### config.mk
export PLATFORM = ihp-sg13g2
export DESIGN_NAME = multicycle_control
export DESIGN_NICKNAME = d
export VERILOG_FILES = /design/src/rtl/multicycle_control.sv
export SDC_FILE = /design/constraint.sdc
export NUM_CORES = 1
export LEC_CHECK = 0
export BUFFER_PORTS_ARGS = -buffer_cell sg13g2_buf_2
export CORE_AREA = 20 20 83 86
export CTS_CLUSTER_SIZE = 6
export DETAILED_ROUTE_END_ITERATION = 12
export DIE_AREA = 0 0 103 106
export PLACE_DENSITY = 0.52
export SYNTH_ARGS = -nofsm -noshare
export SYNTH_HDL_FRONTEND = slang
export SYNTH_SLANG_ARGS = --single-unit
### constraint.sdc
create_clock -name clk -period 0.92 [get_ports clk]
set_input_delay 0.092 -clock clk [delete_from_list [all_inputs] [get_ports clk]]
set_output_delay 0.092 -clock clk [all_outputs]
set_load 0.1 [all_outputs]
### src/rtl/multicycle_control.sv
// ============================================================================
// multicycle_control : main control FSM for the multicycle MIPS datapath
// Rev 1.0 - initial release
// ============================================================================
`default_nettype none

module multicycle_control #(
  parameter logic [5:0] OP_RTYPE = 6'b000000,
  parameter logic [5:0] OP_LW    = 6'b100011,
  parameter logic [5:0] OP_SW    = 6'b101011,
  parameter logic [5:0] OP_BEQ   = 6'b000100,
  parameter logic [5:0] OP_J     = 6'b000010,
  parameter logic [5:0] OP_ADDI  = 6'b001000
) (
  input  logic       clk,
  input  logic       rst_n,
  input  logic [5:0] opcode,
  input  logic       mem_ready,
  output logic       PCWrite,
  output logic       PCWriteCond,
  output logic       IorD,
  output logic       MemRead,
  output logic       MemWrite,
  output logic       IRWrite,
  output logic       MemtoReg,
  output logic       RegDst,
  output logic       RegWrite,
  output logic       ALUSrcA,
  output logic [1:0] ALUSrcB,
  output logic [1:0] ALUOp,
  output logic [1:0] PCSource,
  output logic [3:0] state,
  output logic       illegal_op
);

  typedef enum logic [3:0] {
    S_IDLE     = 4'd0,
    S_FETCH    = 4'd1,
    S_DECODE   = 4'd2,
    S_MEMADR   = 4'd3,
    S_MEMREAD  = 4'd4,
    S_MEMWB    = 4'd5,
    S_MEMWRITE = 4'd6,
    S_EXECUTE  = 4'd7,
    S_ALUWB    = 4'd8,
    S_BRANCH   = 4'd9,
    S_JUMP     = 4'd10,
    S_ADDIEXEC = 4'd11,
    S_ADDIWB   = 4'd12
  } state_t;

  state_t r_state;
  state_t w_next;

  always_ff @(posedge clk or negedge rst_n) begin
    if (!rst_n) begin
      r_state <= S_IDLE;
    end else begin
      r_state <= w_next;
    end
  end

  assign state = r_state;

  always_comb begin
    w_next      = S_FETCH;
    PCWrite     = 1'b0;
    PCWriteCond = 1'b0;
    IorD        = 1'b0;
    MemRead     = 1'b0;
    MemWrite    = 1'b0;
    IRWrite     = 1'b0;
    MemtoReg    = 1'b0;
    RegDst      = 1'b0;
    RegWrite    = 1'b0;
    ALUSrcA     = 1'b0;
    ALUSrcB     = 2'b00;
    ALUOp       = 2'b00;
    PCSource    = 2'b00;
    illegal_op  = 1'b0;

    case (r_state)
      S_IDLE: begin
        w_next = S_FETCH;
      end
      S_FETCH: begin
        // PC+4 and IR load only commit on the cycle memory delivers the word
        MemRead = 1'b1;
        ALUSrcB = 2'b01;
        IRWrite = mem_ready;
        PCWrite = mem_ready;
        w_next  = mem_ready ? S_DECODE : S_FETCH;
      end
      S_DECODE: begin
        ALUSrcB = 2'b11;
        if ((opcode == OP_LW) || (opcode == OP_SW)) begin
          w_next = S_MEMADR;
        end else if (opcode == OP_RTYPE) begin
          w_next = S_EXECUTE;
        end else if (opcode == OP_BEQ) begin
          w_next = S_BRANCH;
        end else if (opcode == OP_J) begin
          w_next = S_JUMP;
        end else if (opcode == OP_ADDI) begin
          w_next = S_ADDIEXEC;
        end else begin
          illegal_op = 1'b1;
          w_next     = S_FETCH;
        end
      end
      S_MEMADR: begin
        ALUSrcA = 1'b1;
        ALUSrcB = 2'b10;
        w_next  = (opcode == OP_LW) ? S_MEMREAD : S_MEMWRITE;
      end
      S_MEMREAD: begin
        MemRead = 1'b1;
        IorD    = 1'b1;
        w_next  = mem_ready ? S_MEMWB : S_MEMREAD;
      end
      S_MEMWB: begin
        MemtoReg = 1'b1;
        RegWrite = 1'b1;
        w_next   = S_FETCH;
      end
      S_MEMWRITE: begin
        MemWrite = 1'b1;
        IorD     = 1'b1;
        w_next   = mem_ready ? S_FETCH : S_MEMWRITE;
      end
      S_EXECUTE: begin
        ALUSrcA = 1'b1;
        ALUOp   = 2'b10;
        w_next  = S_ALUWB;
      end
      S_ALUWB: begin
        RegDst   = 1'b1;
        RegWrite = 1'b1;
        w_next   = S_FETCH;
      end
      S_BRANCH: begin
        ALUSrcA     = 1'b1;
        ALUOp       = 2'b01;
        PCWriteCond = 1'b1;
        PCSource    = 2'b01;
        w_next      = S_FETCH;
      end
      S_JUMP: begin
        PCWrite  = 1'b1;
        PCSource = 2'b10;
        w_next   = S_FETCH;
      end
      S_ADDIEXEC: begin
        ALUSrcA = 1'b1;
        ALUSrcB = 2'b10;
        w_next  = S_ADDIWB;
      end
      S_ADDIWB: begin
        RegWrite = 1'b1;
        w_next   = S_FETCH;
      end
      default: begin
        w_next = S_FETCH;
      end
    endcase
  end

endmodule

`default_nettype wire

# ---- Word level (Yosys, flattened, before mapping)
# Index checks and enable logic that the tools add are counted.
dict set report word_totals {
  reg_bits 4
  latchBits 0
  mem_bits_rw 0
  mem_bits_ro 0
  inputBits 9
  out_inout_bits 21
  wordCells 54
  mem_count 0
}
dict set report classes {
  addsub 0
  mul 0
  n_div 0
  n_lt_le_gt_ge 0
  eq_ne 17
  shifts 0
  n_mux 29
  n_bitwise 0
  reduce_logical 7
}
# op n
set op_table {}
lappend op_table {{$pmux W4 S7} 1}
lappend op_table {{$eq A4 B4 Y1 const B} 5}
lappend op_table {{$mux W4} 5}
lappend op_table {{$eq A4 B3 Y1 const B} 4}
lappend op_table {{$mux W1} 16}
lappend op_table {{$eq A6 B6 Y1 const B} 2}
lappend op_table {{$eq A4 B2 Y1 const B} 2}
lappend op_table {{$pmux W2 S2} 2}
lappend op_table {{$eq A6 B2 Y1 const B} 1}
lappend op_table {{$eq A6 B3 Y1 const B} 1}
lappend op_table {{$eq A6 B4 Y1 const B} 1}
lappend op_table {{$logic_not A6 Y1} 1}
lappend op_table {{$pmux W2 S3} 1}
lappend op_table {{$reduce_or A2 Y1} 3}
lappend op_table {{$eq A4 B1 Y1 const B} 1}
lappend op_table {{$mux W2} 2}
lappend op_table {{$reduce_or A4 Y1} 1}
lappend op_table {{$mux W3} 1}
lappend op_table {{$reduce_or A3 Y1} 1}
lappend op_table {{$pmux W1 S2} 1}
lappend op_table {{$logic_or A1 B1 Y1} 1}

# ---- Longest topological paths before layout
# Gate-level depths: netlist of run 1.
dict set report logic_depth {
  word_depth 7
  depth_mapped 5
  depth_no_buf 4
}

# ---- Worst setup path before layout of run 1
# OpenSTA, ideal clock, no wires.
dict set report synth_path {
  path_type {register -> output}
  startpoint {register r_state[3] (netlist: state[3])}
  endpoint {output port ALUOp[0]}
  arrival_ps 1899
  t_required_ps 828
  path_slack_ps -1071
  path_stages_with_launch 5
  n_path_buf 2
  cell_sequence {dfrbpq_1 > buf_8 > nand2b_1 > nor2_1 > buf_1}
}
dict set report synth_via {
  elab_chain_cells 2
  word_cells_on_any_way 3
  classes_between {2 x eq/ne; 1 x mux}
}
# element line
set synth_lines {}
lappend synth_lines {{start: declaration} 52} ;# state_t r_state;
lappend synth_lines {{start signal: assignment} 59} ;# r_state <= w_next;
lappend synth_lines {{$eq A4 B4 Y1 or $eq A4 B3 Y1 (tied branches)} 82} ;# case (r_state)
lappend synth_lines {{$pmux W2 S2 *} 82}
lappend synth_lines {{end: declaration} 30} ;# output logic [1:0] ALUOp,
# Every way passes the cells marked *; elsewhere a longest branch is shown, timed or not.

# ---- Final worst setup path of run 1
dict set report layout_path {
  startpoint {register r_state[0] (netlist: state[0])}
  endpoint {output port PCWrite}
}
dict set report layout_via {
  elab_chain_cells 2
  word_cells_on_any_way 3
  classes_between {2 x eq/ne; 1 x mux}
}
# element line
set layout_lines {}
lappend layout_lines {{$eq A4 B4 Y1 or $eq A4 B1 Y1 (tied branches)} 82}
lappend layout_lines {{$pmux W1 S2 *} 82}
lappend layout_lines {{end: declaration} 19} ;# output logic PCWrite,
# Marks and branches as above.

==> results of run 1 <==
power by group through the flow:
stage / clock, mW / combinational [mW] / sequential (mW)
4_1_cts: 0.112 / 2.64 / 0.408
5_1_grt: 0.121 / 2.78 / 0.413
3_3_place_gp: 0 / 2.55 / 0.417
6_report: 0.106 / 2.68 / 0.407
2_1_floorplan: 0 / 1.39 / 0.592
3_5_place_dp: 0 / 2.56 / 0.419
placed cells by master (no fill, tap or decap), drive strengths merged:
cell type / Yosys / routed
and2: 1 / 1
buf: 6 / 54
nor4: 1 / 1
nand4: 1 / 1
a21o: 3 / 3
nand3b: 3 / 3
nor2: 11 / 11
nor3: 7 / 7
a21oi: 9 / 9
xnor2: 1 / 1
inv: 2 / 2
or2: 4 / 4
nor2b: 1 / 1
dfrbpq: 4 / 4
nand2: 8 / 8
and3: 1 / 1
xor2: 1 / 1
nand3: 1 / 1
a221oi: 1 / 1
nand2b: 3 / 3
o21ai: 7 / 7
logic make-up after synthesis:
kind of cell / count (synthesis)
AO/OA/AOI/OAI: 20
flip-flops: 4
XOR/XNOR: 2
buffers and inverters: 8
AND/OR/NAND/NOR: 42
worst max path at each step:
stage               slack, ns  startpoint         end
CTS                     -0.02    state[0]     PCWrite
global placement         0.04   opcode[1]  illegal_op
detailed placement       0.06   opcode[1]  illegal_op
global route            -0.07    state[0]     PCWrite
floorplan               -0.44    state[2]    ALUOp[0]
finish                  -0.01    state[0]     PCWrite
routing by layer:
metal | global-route usage | up-vias | routed length [µm]
Metal1 | - | 360 | -
Metal4 | 0 | 0 | 26
Metal2 | 0.0975 | 315 | 1710
Metal5 | 0 | - | 0
Metal3 | 0.0553 | 10 | 1220
layout make-up:
type	count	area share
timing repair buffer	51	0.531
multi-input combinational	64	0.347
sequential	4	0.0999
inverter	2	0.00892
clock buffer	3	0.0134
metrics by stage:
step / setup WS, ns / power [mW]
3_3_place_gp: 0.0445 / 2.97
6_report: -0.0104 / 3.20
2_1_floorplan: -0.444 / 1.98
4_1_cts: -0.0232 / 3.16
5_1_grt: -0.0750 / 3.32
3_5_place_dp: 0.0583 / 2.98
timing repair:
action,4_1_cts,5_1_grt
pin swaps,6,4
setup endpoints to repair,15,16
setup buffers,6,5
gates resized for setup,7,4
==> metrics, run 1 <==
number of remaining DRC errors 0; mean instance size in the synthesized netlist 12.2 µm²; static leakage 136 nW; Register-to-Register Path Depth 5; share of the synthesized area in the top cell type 0.211; worst-case clock skew 0.000306 ns; clock group share of total power 0.033; routability congestion estimate 0.509; Final Hold Viols 0; filler instances 218; net switching share of the total power 0.516; outcome finished with violations; class of the most critical setup path flop to output pin; share of synthesized area spent on multiplexers 0; worst skew pair latency 0.13 ns; post-route antenna net violation count 0; Max Cap Viol 0; average vias per placed instance 5.52; Worst slew margin 0.912; cell type with the highest aggregate area in the netlist dfrbpq_1; worst-path maximum fanout 6; row cnt 16; critical path's slowest cell dfrbpq_2; routed wire length 2.96 mm; placeable core region 3770 µm²; ranking of synthesized cells by area dfrbpq_1 (21%), a21oi_1 (7.8%), nor2_1 (7.8%), o21ai_1 (6.8%), nor3_1 (5.9%); summed area of non-filler cells in the final layout 2030 µm²; FMAX 1.07 GHz; crit path launch type flop; height of the die 106 µm; delay of the slowest critical-path stage 0.22 ns; ordered list of cells on the worst path buf_1, nor2b_2, a21oi_1, nor2_2, buf_16; most common cell in the synthesized netlist nor2_1; min-delay worst type primary input to async pin; Initial Util 0.246; io pins 30; synth-to-layout area growth 119%; Tightest Pin Transition 0.220 ns; n_taps 0; area of all sequential standard cells 203 µm²; Total Nets Final 135; number of antenna violations at the first check in global routing 0; Post-Syn Instances 76; largest family of logic cells by synthesized area simple AND/OR/NAND/NOR gates; routed via count 685; RSZ-0062 raised after global routing true; worst r2r dst state[1]; Largest register FFs 4; post-synthesis cell type count 29; TritonCTS clock tree done; hold-fix buffers at CTS 0; post-synthesis sequential element count 4; time the worst path needs with I/O delays and setup 0.930 ns; cell class contributing the biggest share of worst-path delay flip-flops; sum of net half-perimeters after detailed placement 2.45 mm; period utilization 1.01; hold_ws 0.154 ns; maximum number of pins on one net before global-route repair 9; failing checks negative setup slack; Levels on crit path 5; kind of end point of the critical path output pin; flip-flop cell with the highest count after synthesis dfrbpq_1; fraction of the mapped netlist area in simple logic gates 0.408; netlist area before placement 929 µm²; drt first pass iters 4; post-synthesis net count 85; die footprint 10900 µm²; Commonest cells post-synth nor2_1 (10), a21oi_1 (8), nand2_1 (7), o21ai_1 (7), nor3_1 (6); cts bufs inserted 3; number of setup violations in the final report 1; via count of the first global-routing pass 698; XOR/XNOR share of the synthesized area 0.0313; initial drt markers 34; post-route setup TNS -0.0104 ns; total cell area at the placement stage 1880 µm²; routed len/inst 23.8 µm; GRT Resource Usage Total 0.0366; maximum VDD drop 9310 µV; clock-pin transition on the worst setup and hold timing paths 0.03 ns; GRT Residual Overflow 0; Slew Viols, Final 0; buffers from clock root to sink, at most 2; number of buffers added on ports 29; clock sinks 4; die outline width 103 µm; Crit path required time 0.83 ns; count of placed standard cells in the final layout, fillers left out 124; Seq/Total Area, Yosys 0.211; pins over their fanout limit 0; crit path setup slack, layout -0.0104 ns; area of the multi-input gates 706 µm²; worst reg2reg setup slack 0.08 ns; combinational power share 0.839; depth of the CTS H-tree 1; share of the synthesized area in compound gates (AO/OA/AOI/OAI) 0.219; worst flop-to-flop path startpoint state[1]; CTS Root Buffer Type buf_2; Inserted Diodes 0; PD cells 1570 nW/µm²; warning count from the yosys run 1; cell count after placement 110; share of power burned in registers 0.127; ratio of cells with drive above 1 in the final layout 0.556; global-route wire length before repair 4.38 mm; post-layout utilization of the core 0.539; buffers plus inverters on the worst setup path 2; Crit path arrival time 0.84 ns; switching power of the nets 1.65 mW; Pint 1.55 mW
(Power assumes the default switching activity.)
==> run 2: changes to the inputs <==
--- a/config.mk
+++ b/config.mk
@@ -5,12 +5,15 @@
 export SDC_FILE = /design/constraint.sdc
 export NUM_CORES = 1
 export LEC_CHECK = 0
+export ABC_AREA = 1
 export BUFFER_PORTS_ARGS = -buffer_cell sg13g2_buf_2
 export CORE_AREA = 20 20 83 86
 export CTS_CLUSTER_SIZE = 6
 export DETAILED_ROUTE_END_ITERATION = 12
 export DIE_AREA = 0 0 103 106
-export PLACE_DENSITY = 0.52
+export PLACE_DENSITY = 0.5
+export RECOVER_POWER = 25
 export SYNTH_ARGS = -nofsm -noshare
 export SYNTH_HDL_FRONTEND = slang
 export SYNTH_SLANG_ARGS = --single-unit
+export TNS_END_PERCENT = 1
==> metrics, run 2 <==
buffers from clock root to sink, at most 2 (unchanged); die outline width 103 µm (unchanged); Crit path required time 0.83 ns (about the same); min-delay worst type primary input to async pin; via count of the first global-routing pass 663 (-5.0%); routed length on Metal2 1.29 mm (-25%); sum of net half-perimeters after detailed placement 2.22 mm (-9.3%); most frequent cells in the layout buf_2 (17), nand2_1 (16), nor2_2 (13), nor2_1 (11), buf_1 (11); hold-fix buffers at CTS 0 (unchanged); PD cells 1680 nW/µm² (+6.8%); outcome finished with violations; static leakage 153 nW (+12%); drt first pass iters 4 (unchanged); average vias per placed instance 4.99 (-9.6%); number of antenna violations at the first check in global routing 0 (unchanged); post-route antenna net violation count 0 (unchanged); worst-case clock skew 0.00139 ns (+0.00109 ns); GRT Residual Overflow 0 (unchanged); io pins 30 (unchanged); Commonest cells post-synth nand2_1 (18), nor2_1 (15), inv_1 (10), nor2_2 (9), nand3_1 (5); maximum VDD drop 7730 µV (-17%); Inserted Diodes 0 (unchanged); cell type with the highest aggregate area in the netlist dfrbpq_1; post-route setup TNS -0.136 ns (-0.126 ns); period utilization 1.04 (+0.0281); ranking of synthesized cells by area dfrbpq_1 (23%), nand2_1 (15%), nor2_1 (13%), nor2_2 (12%), inv_1 (6.4%); flip-flop cell with the highest count after synthesis dfrbpq_1; mean instance size in the synthesized netlist 10.1 µm² (-17%); time the worst path needs with I/O delays and setup 0.956 ns (+0.0258 ns); count of placed standard cells in the final layout, fillers left out 127 (+2.4%); share of the synthesized area in the top cell type 0.230 (+0.0193); initial drt markers 24 (-29%); failing checks negative setup slack; cell class contributing the biggest share of worst-path delay simple AND/OR/NAND/NOR gates; Max Cap Viol 0 (unchanged); row cnt 16 (unchanged); height of the die 106 µm (unchanged); synth-to-layout area growth 80.6%; Detail Route Metal4 WL 21 µm (-19%); kind of end point of the critical path output pin; maximum number of pins on one net before global-route repair 7 (-2); cell count after placement 113 (+2.7%); GRT Resource Usage Total 0.0351 (-0.00154); Post-Syn Instances 84 (+11%); netlist area before placement 851 µm² (-8.4%); Slew Viols, Final 0 (unchanged); FMAX 1.05 GHz (-2.7%); critical path's slowest cell dfrbpq_2; Final Hold Viols 0 (unchanged); depth of the CTS H-tree 1 (unchanged); Largest register FFs 4 (unchanged); Seq/Total Area, Yosys 0.230 (+0.0193); Total Nets Final 138 (+2.2%); DR WL Metal3 1.29 mm (+5.9%); crit path setup slack, layout -0.0362 ns (-0.0258 ns); class of the most critical setup path flop to output pin; post-synthesis net count 93 (+9.4%); CTS Root Buffer Type buf_2; sum of internal, switching and leakage power 2.58 mW (-19%); delay of the slowest critical-path stage 0.21 ns (about the same); RSZ-0062 raised after global routing true; uppermost signal routing layer after detailed routing Metal4; cts bufs inserted 3 (unchanged); Worst slew margin 0.913 (about the same); number of setup violations in the final report 6 (+5); worst-path maximum fanout 5 (-1); global-route wire length before repair 4.20 mm (-4.0%); routed via count 634 (-7.4%); routability congestion estimate 0.539 (+5.9%); post-synthesis cell type count 18 (-38%); TritonCTS clock tree done; crit path launch type flop; die footprint 10900 µm² (unchanged); warning count from the yosys run 1 (unchanged); commonest non-fill, non-tap cell in the layout buf_2; routed len/inst 20.5 µm (-14%); pins over their fanout limit 0 (unchanged); most common cell in the synthesized netlist nand2_1; Crit path arrival time 0.86 ns (+0.02 ns); n_taps 0 (unchanged); buffers plus inverters on the worst setup path 3 (+1); placeable core region 3770 µm² (unchanged); number of buffers added on ports 29 (unchanged); clock sinks 4 (unchanged); ordered list of cells on the worst path inv_4, nor2_2, inv_2, nor2_2, nand2_2, nand2_2, buf_8; filler instances 248 (+14%); Tightest Pin Transition 0.219 ns (-0.00135 ns); post-synthesis sequential element count 4 (unchanged); routed wire length 2.60 mm (-12%); worst skew pair latency 0.13 ns (about the same); Initial Util 0.225 (-0.0207); clock-pin transition on the worst setup and hold timing paths 0.03 ns (about the same); ratio of cells with drive above 1 in the final layout 0.504 (-0.0525); number of remaining DRC errors 0 (unchanged)
==> run 2: repair_timing <==
action	4_1_cts	5_1_grt
pin swaps	6	5
setup endpoints to repair	14	18
setup buffers	9	3
resized for setup	11	15
==> run 2: path summary, 6_finish.rpt <==
check	cells past startpoint	slack (ns)	endpoint	startpoint
setup / recovery	7	-0.04	MemRead	state[2]
setup reg to reg	8	0.04	state[3]	state[2]
hold reg to reg	3	0.45	state[2]	state[1]
hold / removal	1	0.19	state[1]	rst_n
max in group asynchronous	1	0.70	state[3]	rst_n
min in group clk	3	0.22	state[0]	mem_ready
==> run 2: power by group <==
| group | switching, mW | internal (mW) |
|---|---|---|
| Sequential | 0.0638 | 0.337 |
| Combinational | 1.35 | 0.731 |
| Clock | 0.0385 | 0.0634 |
| Total | 1.45 | 1.13 |
==> run 2: through the flow <==
step / hold WS, ns / area (µm²) / setup WS, ns / util
6_report: 0.194 / 1540 / -0.0362 / 0.407
5_1_grt: 0.201 / 1540 / -0.107 / 0.407
4_1_cts: 0.153 / 1440 / -0.0513 / 0.382
3_5_place_dp: 0.290 / 1290 / 0.0716 / 0.341
3_3_place_gp: 0.289 / 1290 / 0.0528 / 0.341
2_1_floorplan: 0.189 / 873 / -0.499 / -
==> run 2: final cells by class <==
type | count | area (µm²) | area share
Timing Repair Buffer | 42 | 628 | 0.408
Multi-Input combinational cell | 65 | 593 | 0.386
Sequential cell | 4 | 203 | 0.132
Inverter | 13 | 85.3 | 0.0555
Clock buffer | 3 | 27.2 | 0.0177
==> run 2: layer usage <==
layer / vias to the layer above / GRT usage
Metal1: 345 / -
Metal2: 286 / 0.0846
Metal3: 3 / 0.0592
Metal4: 0 / 0
Metal5: - / 0
==> run 2: kinds of logic after synthesis <==
| logic type | share of synthesized area |
|---|---|
| buffers and inverters | 0.111 |
| DFF | 0.230 |
| and+or+nand+nor | 0.606 |
| AOI/OAI and AO/OA | 0.0533 |
==> run 2: worst reg2reg max path, stage delays in order (launching register included) <==
cell and delay (ns):
dfrbpq_2 0.20, nor2_2 0.11, buf_1 0.10, buf_1 0.06, buf_2 0.07, buf_2 0.07, buf_2 0.06, or2_1 0.06
nand2_1 0.04
==> run 3: changes to the inputs <==
--- a/config.mk
+++ b/config.mk
@@ -11,7 +11,7 @@
 export CTS_CLUSTER_SIZE = 6
 export DETAILED_ROUTE_END_ITERATION = 12
 export DIE_AREA = 0 0 103 106
-export PLACE_DENSITY = 0.5
+export PLACE_DENSITY = 0.47
 export RECOVER_POWER = 25
 export SYNTH_ARGS = -nofsm -noshare
 export SYNTH_HDL_FRONTEND = slang
==> metrics, run 3 (same netlist as run 2, synthesis figures left out) <==
outcome finished with violations; failing checks negative setup slack; pins over their fanout limit 0 (unchanged); cts bufs inserted 3 (unchanged); Slew Viols, Final 0 (unchanged); hold-fix buffers at CTS 0 (unchanged); FMAX 1.02 GHz (-2.4%); worst-case clock skew 0.00329 ns (+0.00190 ns); clock-pin transition on the worst setup and hold timing paths 0.03 ns (about the same); TritonCTS clock tree done; buffers from clock root to sink, at most 2 (unchanged); kind of end point of the critical path output pin; synth-to-layout area growth 90.8%; via count of the first global-routing pass 682 (+2.9%); global-route wire length before repair 4.20 mm (-0.17%); PD cells 1700 nW/µm² (+1.1%); worst-path maximum fanout 7 (+2); RSZ-0062 raised after global routing true; GRT Residual Overflow 0 (unchanged); min-delay worst type primary input to async pin; depth of the CTS H-tree 1 (unchanged); CTS Root Buffer Type buf_2; worst skew pair latency 0.14 ns (about the same); Final Hold Viols 0 (unchanged); period utilization 1.07 (+0.0260); sum of net half-perimeters after detailed placement 2.14 mm (-3.4%); commonest non-fill, non-tap cell in the layout buf_2; Max Cap Viol 0 (unchanged); most frequent cells in the layout buf_2 (17), buf_1 (15), nand2_1 (14), nor2_2 (12), nor2_1 (12); Tightest Pin Transition 0.221 ns (+0.00190 ns); routed len/inst 20.3 µm (-0.86%); routed wire length 2.66 mm (+2.3%); hold_ws 0.192 ns (-0.00245 ns); average vias per placed instance 5.05 (+1.1%); total cell area at the placement stage 1340 µm² (+3.9%); worst reg2reg setup slack -0.02 ns (-0.06 ns); crit path launch type flop; GRT Resource Usage Total 0.0356 (+0.000578); Initial Util 0.225 (unchanged); Detail Route Metal4 WL 48 µm (+130%); Largest register FFs 4 (unchanged); ratio of cells with drive above 1 in the final layout 0.504 (about the same); maximum number of pins on one net before global-route repair 8 (+1); static leakage 148 nW (-3.0%); Crit path arrival time 0.89 ns (+0.03 ns); height of the die 106 µm (unchanged); crit path setup slack, layout -0.0601 ns (-0.0239 ns); DR WL Metal3 1.23 mm (-4.6%); routed length on Metal2 1.38 mm (+7.0%); Worst slew margin 0.912 (about the same); number of remaining DRC errors 0 (unchanged); clock sinks 4 (unchanged); number of antenna violations at the first check in global routing 0 (unchanged); n_taps 0 (unchanged); Crit path required time 0.83 ns (about the same); post-route antenna net violation count 0 (unchanged); die outline width 103 µm (unchanged); routed via count 661 (+4.3%); die footprint 10900 µm² (unchanged); row cnt 16 (unchanged); number of setup violations in the final report 9 (+3); initial drt markers 43 (+79%); uppermost signal routing layer after detailed routing Metal4; number of buffers added on ports 29 (unchanged); Inserted Diodes 0 (unchanged); summed area of non-filler cells in the final layout 1620 µm² (+5.7%); Total Nets Final 142 (+2.9%); maximum VDD drop 5370 µV (-31%); class of the most critical setup path flop to output pin; drt first pass iters 4 (unchanged); placeable core region 3770 µm² (unchanged); time the worst path needs with I/O delays and setup 0.980 ns (+0.0239 ns); io pins 30 (unchanged); routability congestion estimate 0.541 (+0.41%)
[run 3: changes by cell type in the layout (fill, tap and decap cells not counted)]
cell and delta:
buf_16 +2, nand2_2 +2, inv_1 -1, nand2_1 -2, buf_8 -1, buf_4 -1, nor2_2 -1, inv_2 +1
buf_1 +4, nor2_1 +1
[run 3: power by group]
part	switching [mW]	total, mW	internal (mW)
Combinational	1.41	2.26	0.854
Clock	0.0417	0.105	0.0635
Sequential	0.0547	0.391	0.336
[run 3: worst max-delay path, cell delays in order (launching register included)]
cell      delay (ns)
dfrbpq_2        0.22
nor2_2          0.10
nor2b_2         0.16
nand2_2         0.07
nor2_2          0.09
buf_16          0.11
[run 3: area by class of cell]
cell class	instances	area, µm²
Clock buffer	3	27.2
Fill cell	255	2150
Inverter	13	87.1
Multi-Input combinational cell	65	597
Sequential cell	4	203
Timing Repair Buffer	46	709
[run 3: routing by layer]
layer   up-vias  GRT usage
Metal5        -          0
Metal4        0          0
Metal3       15     0.0523
Metal2      296     0.0970
Metal1      350          -
[run 3: worst paths after layout]
path                         endpoint  cells past startpoint  startpoint
setup / recovery           illegal_op                      5    state[3]
hold / removal               state[2]                      1       rst_n
setup reg to reg             state[0]                      7    state[3]
hold reg to reg              state[2]                      3    state[1]
max in group asynchronous    state[0]                      1       rst_n
min in group clk             state[0]                      3   mem_ready
[run 3: what timing repair did]
action,CTS,global route
pin swaps,6,6
resized for setup,11,18
endpoints found under the setup margin,14,21
setup buffers,14,0
[run 3: stage by stage]
stage	cells	setup WS (ns)	TNS (ns)	utilization	power, mW
2_1_floorplan	84	-0.499	-5.79	-	1.65
3_3_place_gp	114	0.0392	0	0.355	2.38
3_5_place_dp	114	0.0505	0	0.355	2.37
4_1_cts	131	-0.0560	-0.282	0.403	2.66
5_1_grt	131	-0.122	-1.08	0.430	2.87
6_report	131	-0.0601	-0.292	0.430	2.76
